This design was run with modified .lib files in place of the original ASAP7 PDK's. Gate delays, capacitances and power were changed (see the excerpt below), so these are not the results of the original ASAP7. The PDK's .lef, .gds and wire RC files are unchanged.

`src/rtl/cvp14_mem_pkg.sv`:
```
// Shared constants for the CVP14 memory-port arbiter.
// Requester IDs double as bit positions in the 2-bit req/gnt vectors.
package cvp14_mem_pkg;
   localparam int DATA_W = 16;
   localparam int ADDR_W = 16;
   localparam int LANES  = 16;
   localparam int IDX_W  = $clog2(LANES);

   localparam logic FETCH = 1'b0;
   localparam logic VEC   = 1'b1;

   localparam logic [2:0] S_IDLE   = 3'd0;
   localparam logic [2:0] S_F_RD   = 3'd1;
   localparam logic [2:0] S_F_RSP  = 3'd2;
   localparam logic [2:0] S_V_RD   = 3'd3;
   localparam logic [2:0] S_V_TAIL = 3'd4;
   localparam logic [2:0] S_V_WR   = 3'd5;
endpackage

```
`src/rtl/cvp14_mem_arbiter_if.sv`:
```
// External CVP14 memory port as seen by the arbiter (master)
// and by the memory (slave).
interface cvp14_mem_arbiter_if;
   import cvp14_mem_pkg::*;

   logic [ADDR_W-1:0] Addr;
   logic              RD;
   logic              WR;
   logic [DATA_W-1:0] dataOut;
   logic [DATA_W-1:0] DataIn;

   modport master (
      output Addr, RD, WR, dataOut,
      input  DataIn
   );

   modport slave (
      input  Addr, RD, WR, dataOut,
      output DataIn
   );
endinterface

```
`src/rtl/cvp14_mem_arbiter_rr_arbiter2.sv`:
```
// Two-way fetch/vector arbiter; CVP14_ARB_RR_EN selects round-robin,
// otherwise fixed priority with the vector unit winning ties.
module cvp14_mem_arbiter_rr_arbiter2
   import cvp14_mem_pkg::*;
(
   input  logic [1:0] req,
`ifdef CVP14_ARB_RR_EN
   input  logic       last_win,
`endif
   output logic [1:0] gnt
);

   always_comb begin
      gnt = 2'b00;
      if (req[FETCH] && req[VEC]) begin
`ifdef CVP14_ARB_RR_EN
         if (last_win == VEC) gnt[FETCH] = 1'b1;
         else                 gnt[VEC]   = 1'b1;
`else
         gnt[VEC] = 1'b1;
`endif
      end else begin
         gnt = req;
      end
   end

endmodule

```
`src/rtl/cvp14_mem_arbiter.sv`:
```
// Shares the CVP14 memory port between instruction fetch and vector bursts.
// Optional round-robin tie-break: define CVP14_ARB_RR_EN.
module cvp14_mem_arbiter
   import cvp14_mem_pkg::*;
(
   input  logic              Clk1,
   input  logic              Reset,
   input  logic              f_req,
   input  logic [ADDR_W-1:0] f_addr,
   output logic              f_gnt,
   output logic              f_rvalid,
   output logic [DATA_W-1:0] f_rdata,
   input  logic              v_req,
   input  logic              v_we,
   input  logic [ADDR_W-1:0] v_base,
   input  logic [IDX_W-1:0]  v_cnt,
   output logic              v_gnt,
   output logic [IDX_W-1:0]  v_widx,
   input  logic [DATA_W-1:0] v_wdata,
   output logic              v_rvalid,
   output logic [IDX_W-1:0]  v_ridx,
   output logic [DATA_W-1:0] v_rdata,
   output logic              v_done,
   output logic              busy,
   cvp14_mem_arbiter_if.master mem
);

   logic [2:0]        state;
   logic [IDX_W-1:0]  idx;
   logic [IDX_W-1:0]  cnt_q;
   logic [ADDR_W-1:0] addr_q;
   logic [1:0]        req;
   logic [1:0]        gnt;
   logic              idle;
   logic              lane_last;
   logic [ADDR_W-1:0] lane_addr;
`ifdef CVP14_ARB_RR_EN
   logic              last_win;
`endif

   assign idle      = (state == S_IDLE);
   assign lane_last = (idx == cnt_q);
   assign lane_addr = addr_q + ADDR_W'(idx);
   assign busy      = !idle;

   // Requests are only visible to the arbiter in IDLE.
   assign req[FETCH] = f_req & idle;
   assign req[VEC]   = v_req & idle;
   assign f_gnt      = gnt[FETCH];
   assign v_gnt      = gnt[VEC];

   cvp14_mem_arbiter_rr_arbiter2 u_rr_arbiter2 (
      .req      (req),
`ifdef CVP14_ARB_RR_EN
      .last_win (last_win),
`endif
      .gnt      (gnt)
   );

   always_ff @(posedge Clk1) begin
      if (Reset) begin
         state  <= S_IDLE;
         idx    <= '0;
         cnt_q  <= '0;
         addr_q <= '0;
      end else begin
         case (state)
            S_IDLE: begin
               if (gnt[FETCH]) begin
                  state  <= S_F_RD;
                  addr_q <= f_addr;
                  idx    <= '0;
               end else if (gnt[VEC]) begin
                  state  <= v_we ? S_V_WR : S_V_RD;
                  addr_q <= v_base;
                  cnt_q  <= v_cnt;
                  idx    <= '0;
               end
            end
            S_F_RD:   state <= S_F_RSP;
            S_F_RSP:  state <= S_IDLE;
            S_V_RD: begin
               idx <= idx + 1'b1;
               if (lane_last) state <= S_V_TAIL;
            end
            S_V_TAIL: state <= S_IDLE;
            S_V_WR: begin
               idx <= idx + 1'b1;
               if (lane_last) state <= S_IDLE;
            end
            default:  state <= S_IDLE;
         endcase
      end
   end

`ifdef CVP14_ARB_RR_EN
   always_ff @(posedge Clk1) begin
      if (Reset)           last_win <= VEC;
      else if (gnt[FETCH]) last_win <= FETCH;
      else if (gnt[VEC])   last_win <= VEC;
   end
`endif

   // Memory strobes and return data come from state flops only.
   always_comb begin
      mem.Addr    = '0;
      mem.RD      = 1'b0;
      mem.WR      = 1'b0;
      mem.dataOut = '0;
      f_rvalid    = 1'b0;
      f_rdata     = '0;
      v_widx      = '0;
      v_rvalid    = 1'b0;
      v_ridx      = '0;
      v_rdata     = '0;
      v_done      = 1'b0;
      unique case (1'b1)
         (state == S_F_RD): begin
            mem.RD   = 1'b1;
            mem.Addr = addr_q;
         end
         (state == S_F_RSP): begin
            f_rvalid = 1'b1;
            f_rdata  = mem.DataIn;
         end
         (state == S_V_RD): begin
            mem.RD   = 1'b1;
            mem.Addr = lane_addr;
            if (idx != '0) begin
               v_rvalid = 1'b1;
               v_ridx   = idx - 1'b1;
               v_rdata  = mem.DataIn;
            end
         end
         (state == S_V_TAIL): begin
            v_rvalid = 1'b1;
            v_ridx   = cnt_q;
            v_rdata  = mem.DataIn;
            v_done   = 1'b1;
         end
         (state == S_V_WR): begin
            mem.WR      = 1'b1;
            mem.Addr    = lane_addr;
            mem.dataOut = v_wdata;
            v_widx      = idx;
            v_done      = lane_last;
         end
         default: ;
      endcase
   end

endmodule
```
`src/flat_wrapper.sv`:
```
// flat-port wrapper written by rule: the top's interface ports become plain ports
module cvp14_mem_arbiter_flat import cvp14_mem_pkg::*;
  (Clk1, Reset, f_req, f_addr, f_gnt, f_rvalid, f_rdata, v_req, v_we, v_base, v_cnt, v_gnt, v_widx, v_wdata, v_rvalid, v_ridx, v_rdata, v_done, busy, mem_Addr, mem_RD, mem_WR, mem_dataOut, mem_DataIn);
  cvp14_mem_arbiter_if mem_i ();
  input  logic Clk1;
  input  logic Reset;
  input  logic f_req;
  input  logic [ADDR_W-1:0] f_addr;
  output logic f_gnt;
  output logic f_rvalid;
  output logic [DATA_W-1:0] f_rdata;
  input  logic v_req;
  input  logic v_we;
  input  logic [ADDR_W-1:0] v_base;
  input  logic [IDX_W-1:0] v_cnt;
  output logic v_gnt;
  output logic [IDX_W-1:0] v_widx;
  input  logic [DATA_W-1:0] v_wdata;
  output logic v_rvalid;
  output logic [IDX_W-1:0] v_ridx;
  output logic [DATA_W-1:0] v_rdata;
  output logic v_done;
  output logic busy;
  output wire logic [$bits(mem_i.Addr)-1:0] mem_Addr;
  output wire logic [$bits(mem_i.RD)-1:0] mem_RD;
  output wire logic [$bits(mem_i.WR)-1:0] mem_WR;
  output wire logic [$bits(mem_i.dataOut)-1:0] mem_dataOut;
  input wire logic [$bits(mem_i.DataIn)-1:0] mem_DataIn;
  assign mem_Addr = mem_i.Addr;
  assign mem_RD = mem_i.RD;
  assign mem_WR = mem_i.WR;
  assign mem_dataOut = mem_i.dataOut;
  assign mem_i.DataIn = mem_DataIn;
  cvp14_mem_arbiter u_core (.Clk1(Clk1), .Reset(Reset), .f_req(f_req), .f_addr(f_addr), .f_gnt(f_gnt), .f_rvalid(f_rvalid), .f_rdata(f_rdata), .v_req(v_req), .v_we(v_we), .v_base(v_base), .v_cnt(v_cnt), .v_gnt(v_gnt), .v_widx(v_widx), .v_wdata(v_wdata), .v_rvalid(v_rvalid), .v_ridx(v_ridx), .v_rdata(v_rdata), .v_done(v_done), .busy(busy), .mem(mem_i));
endmodule
```
`config.mk`:
```
export PLATFORM = asap7
export DESIGN_NAME = cvp14_mem_arbiter_flat
export DESIGN_NICKNAME = d
export VERILOG_FILES = /design/src/rtl/cvp14_mem_pkg.sv /design/src/rtl/cvp14_mem_arbiter_if.sv /design/src/rtl/cvp14_mem_arbiter_rr_arbiter2.sv /design/src/rtl/cvp14_mem_arbiter.sv /design/src/flat_wrapper.sv
export SDC_FILE = /design/constraint.sdc
export NUM_CORES = 1
export LEC_CHECK = 0
export BC_NLDM_LIB_FILES = /design/modified/asap7sc7p5t_AO_RVT_FF_nldm_211120.lib /design/modified/asap7sc7p5t_INVBUF_RVT_FF_nldm_220122.lib /design/modified/asap7sc7p5t_OA_RVT_FF_nldm_211120.lib /design/modified/asap7sc7p5t_SIMPLE_RVT_FF_nldm_211120.lib /design/modified/asap7sc7p5t_SEQ_RVT_FF_nldm_220123.lib
export BUFFER_PORTS_ARGS = -buffer_cell BUFx3_ASAP7_75t_R
export CAP_MARGIN = 10
export CORE_MARGIN = 2
export CORE_UTILIZATION = 40
export CORNER = BC
export DETAILED_ROUTE_END_ITERATION = 8
export PLACE_DENSITY = 0.72
export SYNTH_ARGS = -nofsm -noshare
export SYNTH_HDL_FRONTEND = slang
export SYNTH_SLANG_ARGS = --single-unit
```
`constraint.sdc`:
```
# times in ps, capacitances in fF
create_clock -name Clk1 -period 820 [get_ports Clk1]
set_clock_uncertainty 15 [all_clocks]
set_input_delay 123 -clock Clk1 [delete_from_list [all_inputs] [get_ports Clk1]]
set_output_delay 123 -clock Clk1 [all_outputs]
set_load 10 [all_outputs]
```
`asap7_excerpts/config.mk`:
```
# From asap7/config.mk (excerpt)
# The design's config.mk overrides what is set with ?=.
export DONT_USE_CELLS          = *x1p*_ASAP7* *xp*_ASAP7*
export DONT_USE_CELLS          += SDF* ICG*
export IO_PLACER_H             ?= M4
export IO_PLACER_V             ?= M5
export PLACE_DENSITY ?= 0.60
export MIN_ROUTING_LAYER       ?= M2
export MIN_CLK_ROUTING_LAYER   ?= M4
export MAX_ROUTING_LAYER       ?= M7
```
`asap7_excerpts/tech.lef`:
```
# From asap7/lef/asap7_tech_1x_201209.lef (excerpt)
LAYER M2
  TYPE ROUTING ;
  DIRECTION HORIZONTAL ;
  WIDTH 0.018 ;
  PITCH 0.045 0.036 ;
END M2
LAYER M3
  TYPE ROUTING ;
  DIRECTION VERTICAL ;
  PITCH 0.036 ;
  WIDTH 0.018 ;
END M3
LAYER M4
  TYPE ROUTING ;
  DIRECTION HORIZONTAL ;
  PITCH 0.048 ;
  WIDTH 0.024 ;
END M4
LAYER M5
  TYPE ROUTING ;
  DIRECTION VERTICAL ;
  PITCH 0.048 ;
  WIDTH 0.024 ;
END M5
LAYER M6
  TYPE ROUTING ;
  DIRECTION HORIZONTAL ;
  PITCH 0.064 ;
  WIDTH 0.032 ;
END M6
LAYER M7
  TYPE ROUTING ;
  DIRECTION VERTICAL ;
  PITCH 0.064 ;
  WIDTH 0.032 ;
  TYPE ROUTING ;
  DIRECTION VERTICAL ;
END M7
# From asap7/lef/asap7sc7p5t_28_R_1x_220121a.lef (excerpt)
SITE asap7sc7p5t
  CLASS CORE ;
  SIZE 0.054 BY 0.270 ;
END asap7sc7p5t
```
`asap7_excerpts/setRC.tcl`:
```
# From asap7/setRC.tcl (excerpt)
# kohm/um and fF/um, for estimates until the routed wires are extracted.
set_layer_rc -layer M2 -resistance 4.62311E-02 -capacitance 1.84542E-01
set_layer_rc -layer M3 -resistance 3.63251E-02 -capacitance 1.53955E-01
set_layer_rc -layer M4 -resistance 2.03083E-02 -capacitance 1.89434E-01
set_layer_rc -layer M5 -resistance 1.93005E-02 -capacitance 1.71593E-01
set_layer_rc -layer M6 -resistance 1.18619E-02 -capacitance 1.76146E-01
set_layer_rc -layer M7 -resistance 1.25311E-02 -capacitance 1.47030E-01
set_wire_rc -signal -resistance 3.23151E-02 -capacitance 1.73323E-01
set_wire_rc -clock -resistance 5.13971E-02 -capacitance 1.44549E-01
```
`asap7_excerpts/modified/cells.lib`:
```
/* modified .lib: these are not the original PDK's values */
/* Excerpt of the modified library that the flow read. It holds, for a selection of cell families,
   the type with the most total area after synthesis (run 1). Some cells of the worst setup path
   after synthesis (run 1) are included. Some of that path's arcs have their delay table, with only
   the index points near the path's slews and loads. Where several tables fit an arc's edges, the
   slowest sets its delay; tables that set no delay on this path are left out. The other tables are
   samples, cut to their first index points. All files have the units and conditions of the first.
   Everything else is left out. */
/* /design/modified/asap7sc7p5t_AO_RVT_FF_nldm_211120.lib (modified) */
library (asap7sc7p5t_AO_RVT_FF_nldm_211120) {
  delay_model : table_lookup;
  capacitive_load_unit (1,ff);
  leakage_power_unit : "1pW";
  time_unit : "1ps";
  voltage_unit : "1V";
  nom_voltage : 0.77;
  lu_table_template (delay_template_7x7_x1) {
    variable_1 : input_net_transition;
    variable_2 : total_output_net_capacitance;
  }
  cell (AO21x1_ASAP7_75t_R) {
    area : 0.08748;
    leakage_power () {
      value : 72.9934;
    }
    pin (Y) {
      direction : output;
      function : "(A1 * A2) + (B)";
    }
    pin (A1) {
      direction : input;
      capacitance : 0.849411;
    }
    pin (A2) {
      direction : input;
      capacitance : 0.868817;
    }
    pin (B) {
      direction : input;
      capacitance : 0.869214;
    }
  }
  cell (AO221x1_ASAP7_75t_R) {
    area : 0.1458;
    pin (Y) {
      direction : output;
      function : "(A1 * A2) + (B1 * B2) + (C)";
      timing () {
        related_pin : "B2";
        timing_sense : positive_unate;
        timing_type : combinational;
        when : "(A1 * !A2 * B1 * !C)";
        cell_fall (delay_template_7x7_x1) {
          index_1 ("10, 20");
          index_2 ("0.72, 1.44");
          values ( \
            "25.5872, 28.753", \
            "29.2087, 32.3574" \
          );
        }
      }
    }
    pin (A1) {
      direction : input;
      capacitance : 0.718425;
    }
    pin (A2) {
      direction : input;
      capacitance : 0.67159;
    }
    pin (B1) {
      direction : input;
      capacitance : 0.781496;
    }
    pin (B2) {
      direction : input;
      capacitance : 0.736493;
    }
    pin (C) {
      direction : input;
      capacitance : 0.732144;
    }
  }
}
/* /design/modified/asap7sc7p5t_INVBUF_RVT_FF_nldm_220122.lib (modified) */
library (asap7sc7p5t_INVBUF_RVT_FF_nldm_211120) {
  lu_table_template (delay_template_7x7_x1) {
    variable_1 : input_net_transition;
    variable_2 : total_output_net_capacitance;
  }
  cell (BUFx2_ASAP7_75t_R) {
    area : 0.0729;
    leakage_power () {
      value : 93.9369;
    }
    pin (Y) {
      direction : output;
      function : "A";
      timing () {
        related_pin : "A";
        timing_sense : positive_unate;
        timing_type : combinational;
        cell_fall (delay_template_7x7_x1) {
          index_1 ("20, 40, 80");
          index_2 ("5.76, 11.52, 23.04");
          values ( \
            "27.0685, 34.7939, 49.8761", \
            "32.6832, 40.5101, 55.6115", \
            "40.4252, 48.4688, 63.5301" \
          );
        }
      }
    }
    pin (A) {
      direction : input;
      capacitance : 0.588583;
    }
  }
  cell (INVx1_ASAP7_75t_R) {
    area : 0.04374;
    leakage_power () {
      value : 33.5947;
    }
    pin (Y) {
      direction : output;
      function : "!A";
      timing () {
        related_pin : "A";
        timing_sense : negative_unate;
        timing_type : combinational;
        cell_rise (delay_template_7x7_x1) {
          index_1 ("5, 10");
          index_2 ("0.72, 1.44, 2.88");
          values ( \
            "5.71435, 7.88715, 12.1418", \
            "7.34051, 9.73738, 13.9729" \
          );
        }
      }
    }
    pin (A) {
      direction : input;
      capacitance : 0.690553;
    }
  }
}
/* /design/modified/asap7sc7p5t_OA_RVT_FF_nldm_211120.lib (modified) */
library (asap7sc7p5t_OA_RVT_FF_nldm_211120) {
  lu_table_template (delay_template_7x7_x1) {
    variable_1 : input_net_transition;
    variable_2 : total_output_net_capacitance;
  }
  power_lut_template (power_template_7x7_x1) {
    variable_1 : input_transition_time;
    variable_2 : total_output_net_capacitance;
  }
  cell (OA211x2_ASAP7_75t_R) {
    area : 0.11664;
    leakage_power () {
      value : 76.909;
    }
    pin (Y) {
      direction : output;
      function : "(A1 * B * C) + (A2 * B * C)";
      internal_power () {
        related_pin : "C";
        when : "(!A1 * A2 * B)";
        rise_power (power_template_7x7_x1) {
          index_1 ("5, 10");
          index_2 ("1.44, 2.88");
          values ( \
            "0.174147, 0.1787", \
            "0.172532, 0.176931" \
          );
        }
      }
    }
    pin (A1) {
      direction : input;
      capacitance : 0.519519;
    }
    pin (A2) {
      direction : input;
      capacitance : 0.547602;
    }
    pin (B) {
      direction : input;
      capacitance : 0.419536;
    }
    pin (C) {
      direction : input;
      capacitance : 0.429371;
    }
  }
  cell (OA22x2_ASAP7_75t_R) {
    area : 0.1458;
    pin (Y) {
      direction : output;
      function : "(A1 * B1) + (A1 * B2) + (A2 * B1) + (A2 * B2)";
      timing () {
        related_pin : "B2";
        timing_sense : positive_unate;
        timing_type : combinational;
        when : "(A1 * A2 * !B1)";
        cell_fall (delay_template_7x7_x1) {
          index_1 ("20, 40, 80, 160");
          index_2 ("1.44, 2.88, 5.76");
          values ( \
            "44.2396, 48.9627, 56.7425", \
            "54.6448, 59.5078, 67.4154", \
            "69.2846, 74.3791, 82.5138", \
            "90.3193, 95.9307, 104.463" \
          );
        }
      }
    }
    pin (A1) {
      direction : input;
      capacitance : 0.586381;
    }
    pin (A2) {
      direction : input;
      capacitance : 0.623607;
    }
    pin (B1) {
      direction : input;
      capacitance : 0.540675;
    }
    pin (B2) {
      direction : input;
      capacitance : 0.593478;
    }
  }
}
/* /design/modified/asap7sc7p5t_SIMPLE_RVT_FF_nldm_211120.lib (modified) */
library (asap7sc7p5t_SIMPLE_RVT_FF_nldm_250407) {
  lu_table_template (delay_template_7x7) {
    variable_1 : input_net_transition;
    variable_2 : total_output_net_capacitance;
  }
  power_lut_template (power_template_7x7) {
    variable_1 : input_transition_time;
    variable_2 : total_output_net_capacitance;
  }
  cell (AND2x2_ASAP7_75t_R) {
    area : 0.08748;
    cell_leakage_power : 48.4364;
    leakage_power () {
      value : 48.4364;
    }
    pin (Y) {
      direction : output;
      function : "(A * B)";
      timing () {
        related_pin : "A";
        timing_sense : positive_unate;
        timing_type : combinational;
        cell_rise (delay_template_7x7) {
          index_1 ("5, 10");
          index_2 ("1.44, 2.88");
          values ( \
            "21.9897, 25.755", \
            "23.4574, 27.2191" \
          );
        }
      }
      internal_power () {
        related_pin : "B";
        rise_power (power_template_7x7) {
          index_1 ("5, 10, 20");
          index_2 ("1.44, 2.88, 5.76");
          values ( \
            "0.358034, 0.36999, 0.381498", \
            "0.35262, 0.363071, 0.375743", \
            "0.345807, 0.352271, 0.365845" \
          );
        }
      }
    }
    pin (A) {
      direction : input;
      capacitance : 0.644701;
    }
    pin (B) {
      direction : input;
      capacitance : 0.657793;
    }
  }
  cell (FAx1_ASAP7_75t_R) {
    area : 0.20412;
    cell_leakage_power : 91.6209;
    leakage_power () {
      value : 91.6209;
    }
    pin (CON) {
      direction : output;
      function : "(!A * !B) + (!A * !CI) + (!B * !CI)";
      timing () {
        related_pin : "CI";
        timing_sense : negative_unate;
        timing_type : combinational;
        when : "(A * !B)";
        cell_fall (delay_template_7x7) {
          index_1 ("10, 20, 40, 80");
          index_2 ("1.44, 2.88, 5.76");
          values ( \
            "15.8125, 21.9096, 33.9265", \
            "18.876, 24.9897, 37.0468", \
            "23.8918, 31.0778, 43.3298", \
            "30.2074, 39.6778, 54.9834" \
          );
        }
      }
    }
    pin (SN) {
      direction : output;
      function : "(A * B * !CI) + (A * !B * CI) + (!A * B * CI) + (!A * !B * !CI)";
    }
    pin (A) {
      direction : input;
      capacitance : 1.92068;
    }
    pin (B) {
      direction : input;
      capacitance : 2.10746;
    }
    pin (CI) {
      direction : input;
      capacitance : 1.55221;
    }
  }
  cell (NAND2x1_ASAP7_75t_R) {
    area : 0.08748;
    cell_leakage_power : 47.4648;
    leakage_power () {
      value : 47.4648;
    }
    pin (Y) {
      direction : output;
      function : "(!A) + (!B)";
      timing () {
        related_pin : "A";
        timing_sense : negative_unate;
        timing_type : combinational;
        cell_rise (delay_template_7x7) {
          index_1 ("5, 10, 20");
          index_2 ("0.72, 1.44");
          values ( \
            "14.5017, 18.246", \
            "17.5667, 21.3333", \
            "22.9903, 27.472" \
          );
        }
      }
    }
    pin (A) {
      direction : input;
      capacitance : 1.31636;
    }
    pin (B) {
      direction : input;
      capacitance : 1.31827;
    }
  }
  cell (NOR2x1_ASAP7_75t_R) {
    area : 0.08748;
    cell_leakage_power : 26.1476;
    leakage_power () {
      value : 26.1476;
    }
    pin (Y) {
      direction : output;
      function : "(!A * !B)";
      timing () {
        related_pin : "A";
        timing_sense : negative_unate;
        timing_type : combinational;
        cell_rise (delay_template_7x7) {
          index_1 ("20, 40");
          index_2 ("0.72, 1.44, 2.88");
          values ( \
            "15.6912, 19.5004, 26.2628", \
            "19.1495, 23.8365, 31.927" \
          );
        }
      }
    }
    pin (A) {
      direction : input;
      capacitance : 1.45985;
    }
    pin (B) {
      direction : input;
      capacitance : 1.47961;
    }
  }
  cell (OR2x2_ASAP7_75t_R) {
    area : 0.08748;
    pin (Y) {
      direction : output;
      function : "(A) + (B)";
      timing () {
        related_pin : "A";
        timing_sense : positive_unate;
        timing_type : combinational;
        cell_fall (delay_template_7x7) {
          index_1 ("5, 10, 20, 40");
          index_2 ("5.76, 11.52");
          values ( \
            "37.7715, 49.5336", \
            "39.7101, 51.4819", \
            "43.3471, 55.1405", \
            "49.2697, 61.1895" \
          );
        }
      }
    }
    pin (A) {
      direction : input;
      capacitance : 0.608566;
    }
    pin (B) {
      direction : input;
      capacitance : 0.606365;
    }
  }
  cell (OR3x1_ASAP7_75t_R) {
    area : 0.08748;
    cell_leakage_power : 75.719;
    leakage_power () {
      value : 75.719;
    }
    pin (Y) {
      direction : output;
      function : "(A) + (B) + (C)";
    }
    pin (A) {
      direction : input;
      capacitance : 0.692917;
    }
    pin (B) {
      direction : input;
      capacitance : 0.649978;
    }
    pin (C) {
      direction : input;
      capacitance : 0.685044;
    }
  }
  cell (XNOR2x2_ASAP7_75t_R) {
    area : 0.16038;
    cell_leakage_power : 120.405;
    leakage_power () {
      value : 120.405;
    }
    pin (Y) {
      direction : output;
      function : "(A * B) + (!A * !B)";
      timing () {
        related_pin : "A";
        timing_sense : non_unate;
        timing_type : combinational;
        cell_rise (delay_template_7x7) {
          index_1 ("5, 10, 20");
          index_2 ("1.44, 2.88");
          values ( \
            "28.6147, 31.7437", \
            "30.2092, 33.3456", \
            "32.9998, 36.1323" \
          );
        }
      }
    }
    pin (A) {
      direction : input;
      capacitance : 1.23375;
    }
    pin (B) {
      direction : input;
      capacitance : 1.15635;
    }
  }
}
/* /design/modified/asap7sc7p5t_SEQ_RVT_FF_nldm_220123.lib (modified) */
library (asap7sc7p5t_SEQ_RVT_FF_nldm_220123) {
  lu_table_template (delay_template_7x7) {
    variable_1 : input_net_transition;
    variable_2 : total_output_net_capacitance;
  }
  power_lut_template (passive_power_template_7x1) {
    variable_1 : input_transition_time;
  }
  cell (DFFHQNx1_ASAP7_75t_R) {
    area : 0.2916;
    leakage_power () {
      value : 123.572;
    }
    pin (QN) {
      direction : output;
      function : "IQN";
      timing () {
        related_pin : "CLK";
        timing_sense : non_unate;
        timing_type : rising_edge;
        cell_fall (delay_template_7x7) {
          index_1 ("5, 10");
          index_2 ("1.44, 2.88");
          values ( \
            "57.9782, 67.3361", \
            "60.4537, 69.8139" \
          );
        }
      }
    }
    pin (CLK) {
      direction : input;
      capacitance : 0.50113;
      internal_power () {
        when : "(!D * !QN)";
        fall_power (passive_power_template_7x1) {
          index_1 ("5, 10");
          values ( \
            "0.525555, 0.521313" \
          );
        }
      }
    }
    pin (D) {
      direction : input;
      capacitance : 0.596496;
    }
    ff (IQN,IQNN) {
      clocked_on : "CLK";
      next_state : "!D";
    }
  }
}
```
# results with the modified .lib
### After elaboration in Yosys (flattened, before gate mapping)

Cells that the tools add are included.
W data, S select, Z words.

* add/sub/neg operators: 3
* eq/ne operators: 9
* multiplexer cells: 27
* bitwise logic cells: 3
* reductions and logical operators: 12

Operators with widths (number)
* $mux W16: 5
* $pmux W16 S2: 2
* $add A16 B4 Y16: 1
* $mux W4: 4
* $pmux W4 S2: 2
* $mux W3: 5
* $pmux W3 S4: 1
* $eq A3 B2 Y1 const B: 2
* $eq A3 B3 Y1 const B: 2
* $mux W1: 6
* $reduce_and A3 Y1: 2
* $add A4 B1 Y4 const B: 1
* $eq A4 B4 Y1: 1
* $ne A2 B1 Y1 const B: 2
* $pmux W1 S2: 2
* $reduce_and A2 Y1: 2
* $reduce_bool A2 Y1: 2
* $reduce_bool A4 Y1: 1
* $reduce_or A2 Y1: 2
* $sub A4 B1 Y4 const B: 1
* $eq A3 B1 Y1 const B: 1
* $logic_not A3 Y1: 1
* $ne A3 B3 Y1 const B: 1
* $and A1 B1 Y1: 2
* 3 further kinds: 3

* register bits after elaboration: 27
* input bits: 73
* output and inout bits: 80

### Logic depth before layout (Yosys ltp)

Gate-level depths: netlist (run 1).

* word-level depth: 7
* mapped depth: 9
* mapped depth without buffers: 7

### Modules after synthesis

From an unflattened synthesis (run 1), not the netlist that was laid out.

* cells, all modules: 332
* area, all modules: 37.631 µm²

By module, submodules not included
* cvp14_mem_arbiter: instances 1, cells each 329, area each 37.354 µm², sequential area each 7.873 µm²
* cvp14_mem_arbiter_rr_arbiter2: instances 1, cells each 3, area each 0.277 µm², sequential area each 0.000 µm²

### Worst setup path before layout (run 1)

OpenSTA, ideal clock, no wires.

* path kind: register to output
* start point: register u_core.idx[0]
* end point: output mem_Addr[15]
* arrival: 433.3 ps
* required time: 682.0 ps
* slack: 248.7 ps
* cell stages (with the launch flop): 10
* cells stage by stage: DFFHQNx1 BUFx2 NOR2x1 FAx1 OA22x2 AO221x1 BUFx6f OR5x2 OA211x2 OR2x2

* word-level cells in the longest chain between the ends: 2

RTL lines
* start, declared: line cvp14_mem_arbiter.sv:29 `logic [IDX_W-1:0] idx;`
* start signal, assigned: line cvp14_mem_arbiter.sv:83 `idx <= idx + 1'b1;`
* start signal, assigned: line cvp14_mem_arbiter.sv:88 `idx <= idx + 1'b1;`
* $add A16 B4 Y16: line cvp14_mem_arbiter.sv:43 `assign lane_addr = addr_q + ADDR_W'(idx);`
* $pmux W16 S2: line cvp14_mem_arbiter.sv:117 `unique case (1'b1)`
* end, declared: line flat_wrapper.sv:24 `output wire logic [$bits(mem_i.Addr)-1:0] mem_Addr;`

Every way passes these cells.

### Worst setup path in the final report (run 1)

Ends and elaborated chain as after synthesis.

### Cells and area after synthesis (run 1), for the excerpt's cell types

Instances and area
* DFFHQNx1: number 27, total area 7.873 µm²
* OA211x2: number 40, total area 4.666 µm²
* AND2x2: number 53, total area 4.636 µm²
* NAND2x1: number 24, total area 2.100 µm²
* INVx1: number 40, total area 1.750 µm²
* BUFx2: number 20, total area 1.458 µm²
* AO21x1: number 12, total area 1.050 µm²
* OR3x1: number 12, total area 1.050 µm²
* OR2x2: number 10, total area 0.875 µm²
* NOR2x1: number 8, total area 0.700 µm²
* XNOR2x2: number 4, total area 0.642 µm²
* OA22x2: number 3, total area 0.437 µm²
* AO221x1: number 2, total area 0.292 µm²
* FAx1: number 1, total area 0.204 µm²
* other types (24): number 66, total area 7.859 µm²
* all cells: number 322, total area 35.590 µm²

### Slew, load and delay along the worst setup path after synthesis (run 1)

OpenSTA, ideal clock, no wires.

* path kind: register to output
* launch clock arrival: 0.0 ps

Arc by arc
* DFFHQNx1: timing arc CLK->QN, edges rise->fall, input slew 0.0 ps, fanout 3, output load 2.41 fF, cell delay 61.8 ps, arrival at the output 61.8 ps
* BUFx2: timing arc A->Y, edges fall->fall, input slew 36.2 ps, fanout 10, output load 11.26 fF, cell delay 39.1 ps, arrival at the output 100.9 ps
* NOR2x1: timing arc A->Y, edges fall->rise, input slew 34.7 ps, fanout 1, output load 1.55 fF, cell delay 23.3 ps, arrival at the output 124.1 ps
* FAx1: timing arc CI->CON, edges rise->fall, input slew 26.8 ps, fanout 4, output load 3.12 fF, cell delay 28.1 ps, arrival at the output 152.2 ps
* OA22x2: timing arc B2->Y, edges fall->fall, input slew 41.3 ps, fanout 1, output load 0.73 fF, cell delay 52.7 ps, arrival at the output 204.9 ps
* AO221x1: timing arc B2->Y, edges fall->fall, input slew 14.8 ps, fanout 1, output load 1.36 fF, cell delay 30.1 ps, arrival at the output 235.0 ps
* BUFx6f: timing arc A->Y, edges fall->fall, input slew 15.4 ps, fanout 10, output load 7.62 fF, cell delay 19.6 ps, arrival at the output 254.7 ps
* OR5x2: timing arc E->Y, edges fall->fall, input slew 11.3 ps, fanout 4, output load 3.58 fF, cell delay 73.0 ps, arrival at the output 327.7 ps
* OA211x2: timing arc A2->Y, edges fall->fall, input slew 32.8 ps, fanout 1, output load 0.61 fF, cell delay 54.1 ps, arrival at the output 381.8 ps
* OR2x2: timing arc A->Y, edges fall->fall, input slew 18.5 ps, fanout 1, output load 10.00 fF, cell delay 51.5 ps, arrival at the output 433.3 ps

* arrival: 433.3 ps
* required time: 682.0 ps
* slack: 248.7 ps

# results with the modified .lib
==> results.sh, run 1 <==
export IMPL_status="complete, no violations"
export IMPL_fin_ws_ps=129.2
export IMPL_gp_congestion=0.5532
export IMPL_final_nets=529
export IMPL_worstReg2RegEnd="u_core.addr_q[3]"
export IMPL_area_growth_pct=38.26
export IMPL_htree_levels=1
export IMPL_ys_async_sr_fraction_pct=0
export IMPL_die_area_um2=180.4
export IMPL_wl_um=1123
export IMPL_ys_flop_type="DFFHQNx1"
export IMPL_dpl_worst_slack_ps=189.8
export IMPL_yosys_warnings=1
export IMPL_first_pass_iters=4
export IMPL_via_count=3377
export IMPL_r2r_start="u_core.state[0]"
export IMPL_fin_crit_ps=690.8
export IMPL_ir_worst_vdd_mv=2.521
export IMPL_syn_inst=322
export IMPL_post_cts_resized=0
export IMPL_grtUsageTotal_pct=7.189
export IMPL_clk_path_buf_depth=2
export IMPL_final_cells=522
export IMPL_hold_viol_final=0
export IMPL_cts_setup_buffers=0
export IMPL_cap_viol_max_count=0
export IMPL_required_ps=682
export IMPL_wl_per_cell_um=2.151
export IMPL_grt_overflow=0
export IMPL_crit_fanout=12
export IMPL_cts_sinks=27
export IMPL_rrSetupSlack_ps=286
export IMPL_min_delay_path_class="input pin to register"
export IMPL_place_area_um2=48.92
export IMPL_port_buffers=152
export IMPL_cts_tree="done"
export IMPL_syn_num_nets=396
export IMPL_min_delay_worst_endpoint="u_core.idx[3]"
export IMPL_finalCritPeriodShare_pct=84.24
export IMPL_worst_pin_slew_ps=221.7
export IMPL_chipWidth_um=13.43
export IMPL_cts_hold_fix_buffers=0
export IMPL_start_util_pct=41.50
export IMPL_p_per_area_mw_per_mm2=8081
export IMPL_crit_type="register to output port"
export IMPL_cts_buffers_inserted=3
export IMPL_vias_per_cell=6.469
export IMPL_dpl_cell_count=518
export IMPL_drcViolationCount=0
export IMPL_fp_dieH_um=13.43
export IMPL_synth_area_um2=35.59
export IMPL_ys_ff_latch=27
export IMPL_synthTopCellsByArea="DFFHQNx1, OA211x2, AND2x2, NAND2x1, INVx1"
export IMPL_rows=34
export IMPL_avgSynthCellArea_um2=0.1105
export IMPL_ioPinCount=153
export IMPL_cp_end_kind="output port"
export IMPL_min_from="Reset"
export IMPL_startpoint_type="register"
export IMPL_postRouteAntennaNets=0
export IMPL_diodes=0
export IMPL_clock_latency_ps=43
export IMPL_routedLengthm2_um=422
export IMPL_design_area_um2=49.21
export IMPL_m4_length_um=131
export IMPL_seq_area_frac_synth_pct=22.12
export IMPL_slew_headroom_pct=30.71
export IMPL_wl_m3_um=469
export IMPL_worstHoldPathCells=2
export IMPL_p_total_uw=397.6
export IMPL_hpwl_um=954.8
export IMPL_coreArea_um2=85.76
export IMPL_root_buffer="BUFx2"
export IMPL_hold_slack_ps=67.80
export IMPL_synth_top_area_share_pct=22.12
export IMPL_drive_gt1_share_pct=63.44
export IMPL_drt_iter0_drc=91
export IMPL_rsz0062_at_grt="no"
export IMPL_final_util_pct=57.38
export IMPL_clock_fmax_mhz=1448
export IMPL_grt_start_max_net_pins=38
export IMPL_synth_cell_type_count=38
export IMPL_setup_viol=0
export IMPL_clk_pin_slew_ps=37
export IMPL_power_leakage_nw=30.20
export IMPL_worst_ep_arrival_time_ps=553
export IMPL_grt_pass1_vias=3154
export IMPL_yosysTopAreaCell="DFFHQNx1"
export IMPL_setup_tns_ps=0
export IMPL_reg2regPathDepth=6
export IMPL_drv_slew=0
export IMPL_grt_pass1_wl_um=1699
## cells by family (layout without fill, tap and decap cells)
group,after synthesis,in the layout,synth area share (%)
XOR/XNOR,8,8,3.605
flip-flops,27,27,22.12
buffers and inverters,66,198,10.77
AO/OA/AOI/OAI,96,96,31.05
AND/OR/NAND/NOR,123,123,31.50
adder cells (fa/ha/maj),2,2,0.9422
## layout make-up
class | instances | area, um^2
clock buffer | 4 | 0.2916
inverter | 42 | 1.881
sequential | 27 | 7.873
timing repair buffer | 152 | 13.30
tap | 68 | 1.983
multi-input combinational | 229 | 23.88
fill | 530 | 36.55
## cell usage in the layout, fill, tap and decap left out, types with 5 or more instances in the layout
master / instances
BUFx3: 152
AND2x2: 53
INVx1: 40
OA211x2: 40
DFFHQNx1: 27
NAND2x1: 24
OR3x1: 12
AO21x1: 12
OA21x2: 11
OR2x2: 10
OAI21x1: 9
NOR2x1: 8
AOI21x1: 6
AO32x1: 6
AND3x1: 5
## worst max-delay path by stage
stage | start | to | slack (ps)
after floorplan | u_core.idx[0] | mem_Addr[15] | 249
after global placement | u_core.idx[0] | mem_Addr[15] | 193
after detailed placement | u_core.idx[0] | mem_Addr[15] | 190
after CTS | u_core.idx[0] | mem_Addr[15] | 131
after global routing | u_core.idx[0] | mem_Addr[15] | 113
final | u_core.idx[0] | mem_Addr[15] | 129
## power breakdown
part	switching, mW	total (mW)	internal, mW	leakage (nW)
sequential	0.0267	0.0804	0.0538	3.59
combinational	0.193	0.296	0.103	26.4
clock	0.0152	0.0212	0.00598	0.188
total	0.235	0.398	0.163	30.2
## synth_stat cells, types with 8 or more instances
cell	count
OA21x2	11
AND2x2	53
INVx1	40
OA211x2	40
OR2x2	10
BUFx2	20
DFFHQNx1	27
AO21x1	12
NAND2x1	24
OR3x1	12
OAI21x1	9
NOR2x1	8
## state kept, by name (all words and copies together), names as in the netlist
register       flops
u_core.cnt_q       4
u_core.addr_q     16
u_core.idx         4
u_core.state       3
## critical path: stages (launching register included)
cell and delay (ps):
DFFHQNx1 128, NOR2x1 36, FAx1 36, OA22x2 56
AO221x1 54, OR5x2 83, OA211x2 56, OR2x2 32
BUFx3 24
## per-layer routing
layer | part of all wire, % | vias to the layer above | global-route usage (%)
M1 | - | 1359 | -
M2 | 38 | 1694 | 15.50
M3 | 42 | 237 | 13.36
M4 | 12 | 87 | 2.963
M5 | 8.9 | 0 | 3.394
M6 | 0 | 0 | 0
M7 | 0 | - | 0
(Power assumes the default switching activity.)
==> inputs of run 2 (changes only) <==
ABC_AREA = 1   (was unset)
PLACE_DENSITY = 0.71   (was 0.72)
clock period = 700 ps   (was 820 ps; I/O delays follow)
# results with the modified .lib
==> run 2 against run 1 <==
Sequential share of layout area decreased by 0.79 points. Die area rose by 4.5%. Synthesized cell count up 7.5%. Non-clock buffer count is the same. Final cell count increased by 5.6%. Setup slack better by 7.3 ps. Clock-buffer cell count unchanged. Worst hold slack got worse by 3.4 ps. Register-to-register slack got worse by 32 ps. Cell area up 5.2%. Sequential cell count unchanged.
==> results.sh, run 2 <==
export IMPL_status="complete, no violations"
export IMPL_p_int_uw=175.3
export IMPL_wl_um=1116
export IMPL_critPathMaxStageDelay_ps=105
export IMPL_first_pass_iters=4
export IMPL_drv_slew=0
export IMPL_p_per_area_mw_per_mm2=8408
export IMPL_seq_area_frac_synth_pct=20.79
export IMPL_worst_ep_arrival_time_ps=443
export IMPL_hold_slack_ps=64.36
export IMPL_ioPinCount=153
export IMPL_crit_type="register to output port"
export IMPL_setup_tns_ps=0
export IMPL_cap_viol_max_count=0
export IMPL_die_area_um2=188.5
export IMPL_cts_tree="done"
export IMPL_wl_m3_um=442
export IMPL_yosysTopAreaCell="DFFHQNx1"
export IMPL_cp_num_buf_inv=3
export IMPL_dpl_cell_count=547
export IMPL_synth_top_area_share_pct=20.79
export IMPL_worst_pin_slew_ps=183.1
export IMPL_cts_hold_fix_buffers=0
export IMPL_coreArea_um2=91.34
export IMPL_synth_common_cells="AND2x2, OA21x2, INVx1, AND3x1, AO21x1"
export IMPL_syn_num_nets=420
export IMPL_clock_fmax_mhz=1775
export IMPL_gp_congestion=0.5366
export IMPL_synth_most_common_cell="AND2x2"
export IMPL_clk_path_buf_depth=2
export IMPL_hold_viol_final=0
export IMPL_postRouteAntennaNets=0
export IMPL_cp_end_kind="output port"
export IMPL_reg_top3="u_core.addr_q (16), u_core.cnt_q (4), u_core.idx (4)"
export IMPL_power_leakage_nw=31.53
export IMPL_grt_start_max_net_pins=33
export IMPL_diodes=0
export IMPL_crit_fanout=8
export IMPL_cts_setup_buffers=0
export IMPL_crit_family="simple AND/OR/NAND/NOR gates"
export IMPL_multiInputGateArea_um2=26.00
export IMPL_layout_common_cells="BUFx3, AND2x2, OA21x2"
export IMPL_avgSynthCellArea_um2=0.1095
export IMPL_area_growth_pct=36.68
export IMPL_rsz0062_at_grt="no"
export IMPL_grt_overflow=0
export IMPL_crit_chain="NOR2x1, FAx1, INVx1, NAND2x2, AOI21x1, AND2x4, AO21x2, AOI21x1, NOR2x1, INVx1, BUFx3"
export IMPL_post_cts_resized=0
export IMPL_mostFrequentLayoutCell="BUFx3"
export IMPL_rows=35
export IMPL_finalCritPeriodShare_pct=80.49
export IMPL_vias_per_cell=6.162
export IMPL_grtUsageTotal_pct=6.831
export IMPL_required_ps=580
export IMPL_m4_length_um=139
export IMPL_drt_iter0_drc=66
export IMPL_setup_viol=0
export IMPL_slew_headroom_pct=42.79
export IMPL_startpoint_type="register"
export IMPL_chipWidth_um=13.73
export IMPL_grt_pass1_vias=3151
export IMPL_pwr_share_seq_pct=18.8
export IMPL_routedLengthm2_um=463
export IMPL_htree_levels=1
export IMPL_fin_crit_ps=563.5
export IMPL_ir_worst_vdd_mv=2.606
export IMPL_ys_ff_latch=27
export IMPL_final_util_pct=56.68
export IMPL_final_cells=551
export IMPL_yosys_warnings=1
export IMPL_min_delay_path_class="input pin to register"
export IMPL_root_buffer="BUFx2"
export IMPL_final_nets=556
export IMPL_fillers=535
export IMPL_cts_sinks=27
export IMPL_clk_pin_slew_ps=37
export IMPL_cts_buffers_inserted=3
export IMPL_ys_flop_type="DFFHQNx1"
export IMPL_fin_ws_ps=136.5
export IMPL_drcViolationCount=0
export IMPL_dpl_worst_slack_ps=195.4
export IMPL_synth_area_um2=37.88
export IMPL_synthTopCellsByArea="DFFHQNx1, AND2x2, OA21x2, AND3x1, AO21x1"
export IMPL_fp_dieH_um=13.73
export IMPL_p_comb_share_pct=75.6
export IMPL_via_count=3395
export IMPL_swShare_pct=59.72
export IMPL_switchingPower_uw=260.0
export IMPL_hpwl_um=965.1
export IMPL_crit_slowest_cell="DFFHQNx1"
export IMPL_wl_per_cell_um=2.025
export IMPL_port_buffers=152
export IMPL_syn_inst=346
export IMPL_synth_cell_type_count=35
export IMPL_grt_pass1_wl_um=1704
export IMPL_register_area_um2=7.873
export IMPL_ys_async_sr_fraction_pct=0
export IMPL_top_register="u_core.addr_q"
export IMPL_drive_gt1_share_pct=62.37
export IMPL_largest_register_ffs=16
export IMPL_p_clk_share_pct=5.5
export IMPL_clock_latency_ps=43
export IMPL_start_util_pct=41.47
run 2: logic make-up after synthesis:
| family | synth area share (%) |
|---|---|
| fa+ha+maj | 0.5389 |
| simple gates | 34.45 |
| compound gates | 28.98 |
| xor+xnor | 4.657 |
| flops | 20.79 |
| buf+inv | 10.59 |
run 2: cell type report:
class                      instances  area share (%)
clock buffer                       4          0.5632
inverter                          47           4.393
multi-input combinational        251           50.21
sequential                        27           15.21
tap                               70           3.943
timing repair buffer             152           25.68
run 2: worst paths after layout:
path	start	cells after the start	end	slack, ps
max	u_core.idx[0]	11	mem_Addr[9]	137
min	Reset	3	u_core.state[2]	64
max reg2reg	u_core.state[1]	5	u_core.addr_q[3]	254
min reg2reg	u_core.state[2]	1	u_core.state[2]	70
run 2: power by group through the flow:
| stage | Sequential (mW) | Combinational [mW] | Clock (mW) |
|---|---|---|---|
| 6_report | 0.0820 | 0.329 | 0.0241 |
| 3_5_place_dp | 0.0839 | 0.331 | 0 |
| 2_1_floorplan | 0.0775 | 0.276 | 0 |
| 4_1_cts | 0.0821 | 0.332 | 0.0249 |
| 5_1_grt | 0.0831 | 0.342 | 0.0264 |
| 3_3_place_gp | 0.0836 | 0.330 | 0 |
run 2: metal layers:
metal | track usage [%] | share of wire, % | up-vias
M7 | 0 | 0 | -
M6 | 0 | 0 | 0
M5 | 2.951 | 6.3 | 0
M4 | 3.769 | 12 | 60
M3 | 11.76 | 40 | 233
M2 | 15.23 | 41 | 1696
M1 | - | - | 1406
run 2: tightest hold or removal path, delay by kind of cell:
family / cells / cell delay [ps]
AOI/OAI and AO/OA: 2 / 23
buffers and inverters: 1 / 14
run 2: through the flow:
step	area [um^2]	power, mW
final	51.77	0.4353
after global routing	51.77	0.4516
after CTS	51.77	0.4389
after detailed placement	51.48	0.4153
after global placement	51.48	0.4135
after floorplan	37.88	0.3531
==> inputs of run 3 (changes only) <==
ABC_AREA = 0   (was 1)
PLACE_DENSITY = 0.72   (was 0.71)
clock period = 530 ps   (was 700 ps; I/O delays follow)
# results with the modified .lib
==> run 3 against run 2 <==
Clock-buffer cell count shrank 1. Combinational power rose by 45%. Wire length rose by 1.5%. Die area decreased by 4.3%. Worst hold slack lost 40 ps. Critical endpoint is now mem_Addr[15]. Largest power group unchanged.
==> results.sh, run 3 (synthesis gave the netlist of run 1 again) <==
export IMPL_finalCritPeriodShare_pct=98.51
export IMPL_coreArea_um2=85.76
export IMPL_power_leakage_nw=32.45
export IMPL_drv_slew=0
export IMPL_grtUsageTotal_pct=7.176
export IMPL_wl_um=1133
export IMPL_crit_type="register to output port"
export IMPL_grt_start_max_net_pins=38
export IMPL_p_per_area_mw_per_mm2=12330
export IMPL_fin_ws_ps=7.922
export IMPL_largest_register_ffs=16
export IMPL_first_pass_iters=3
export IMPL_vias_per_cell=6.453
export IMPL_hpwl_um=951
export IMPL_min_delay_path_class="input pin to register"
export IMPL_place_area_um2=49.79
export IMPL_ir_worst_vdd_mv=4.077
export IMPL_clock_latency_ps=44
export IMPL_die_area_um2=180.4
export IMPL_setup_tns_ps=0
export IMPL_wl_per_cell_um=2.110
export IMPL_worst_ep_arrival_time_ps=428
export IMPL_cts_buffers_inserted=3
export IMPL_chipWidth_um=13.43
export IMPL_hold_slack_ps=23.98
export IMPL_cts_sinks=27
export IMPL_clock_fmax_mhz=1915
export IMPL_cts_hold_fix_buffers=0
export IMPL_worst_pin_slew_ps=146.3
export IMPL_cp_end_kind="output port"
export IMPL_cts_tree="done"
export IMPL_crit_fanout=4
export IMPL_cap_viol_max_count=0
export IMPL_grt_overflow=0
export IMPL_drive_gt1_share_pct=64.82
export IMPL_final_cells=537
export IMPL_diodes=0
export IMPL_worstHoldPathCells=2
export IMPL_port_buffers=152
export IMPL_postRouteAntennaNets=0
export IMPL_mostFrequentLayoutCell="BUFx3"
export IMPL_reg2regPathDepth=6
export IMPL_status="complete, no violations"
export IMPL_hold_viol_final=0
export IMPL_ioPinCount=153
export IMPL_required_ps=436
export IMPL_startpoint_type="register"
export IMPL_dpl_cell_count=528
export IMPL_grt_pass1_wl_um=1699
export IMPL_fp_dieH_um=13.43
export IMPL_top_register="u_core.addr_q"
export IMPL_slew_headroom_pct=54.27
export IMPL_setup_viol=0
export IMPL_via_count=3465
export IMPL_fillers=500
export IMPL_area_growth_pct=42.03
export IMPL_final_nets=544
export IMPL_grt_pass1_vias=3062
export IMPL_clk_path_buf_depth=2
export IMPL_gp_congestion=0.5484
export IMPL_drt_iter0_drc=110
export IMPL_dpl_worst_slack_ps=34.79
export IMPL_root_buffer="BUFx2"
export IMPL_rows=34
export IMPL_fin_crit_ps=522.1
export IMPL_clk_pin_slew_ps=41
export IMPL_htree_levels=1
export IMPL_start_util_pct=41.50
export IMPL_drcViolationCount=0
export IMPL_layout_common_cells="BUFx3, AND2x2, INVx1, OA211x2, DFFHQNx1"
export IMPL_design_area_um2=50.55
export IMPL_reg_top3="u_core.addr_q (16), u_core.cnt_q (4), u_core.idx (4)"
## run 3: changes by cell type in the layout (fill, tap and decap cells not counted), moves of 11 or more
cell,previous run,this run
OA211x2,3,40
OA21x2,40,11
AND3x1,32,5
NAND2x1,7,24
AO21x1,28,12
BUFx3,152,167
OR3x1,0,11
## run 3: report_power, final
part | total, mW | switching (mW) | internal, mW
logic | 0.478 | 0.313 | 0.165
registers | 0.112 | 0.0285 | 0.0831
clock network | 0.0339 | 0.0255 | 0.00843
total | 0.623 | 0.367 | 0.256
## run 3: per-stage QoR
| stage | utilization [%] | power [mW] |
|---|---|---|
| after global routing | 58.94 | 0.6456 |
| final | 58.94 | 0.6234 |
| after CTS | 58.74 | 0.6251 |
| after floorplan | - | 0.4907 |
| after global placement | 58.06 | 0.5868 |
| after detailed placement | 58.06 | 0.5899 |
## run 3: worst paths after layout
| kind | slack [ps] | start | endpoint |
|---|---|---|---|
| max reg2reg | 124 | u_core.state[1] | u_core.addr_q[3] |
| min reg2reg | 94 | u_core.idx[1] | u_core.idx[1] |
| max | 8 | u_core.addr_q[0] | mem_Addr[15] |
| min | 24 | Reset | u_core.idx[3] |
## run 3: final cells by class
cell class	instances	area, um^2	share of cell area [%]
clock buffer	3	0.2187	0.4327
clock inverter	1	0.08748	0.1731
inverter	42	1.881	3.721
multi-input combinational	229	23.90	47.27
sequential	27	7.873	15.58
tap	68	1.983	3.923
timing repair buffer	167	14.61	28.90
## run 3: critical path, cell delays in order (launching register included)
cell and delay [ps]:
DFFHQNx1 79, NOR2x1 27, FAx1 20, BUFx3 23
AO21x1 21, AO221x1 30, OR5x2 73, OA211x2 52
OR2x2 32, BUFx3 24
## run 3: what timing repair did
| action | CTS | global route |
|---|---|---|
| gates resized for setup | 1 | 0 |
| setup endpoints to repair | 3 | 2 |
| pin swaps | 2 | 3 |
| setup buffers | 3 | 2 |
| hold endpoints to repair | 0 | 0 |
## run 3: routing by layer
| layer | vias up | wire length, um | track usage [%] | part of all wire, % |
|---|---|---|---|---|
| M5 | 0 | 98 | 3.192 | 8.6 |
| M6 | 0 | 0 | 0 | 0 |
| M1 | 1389 | - | - | - |
| M3 | 259 | 472 | 13.02 | 42 |
| M7 | - | 0 | 0 | 0 |
| M4 | 90 | 133 | 2.744 | 12 |
| M2 | 1727 | 429 | 16.18 | 38 |
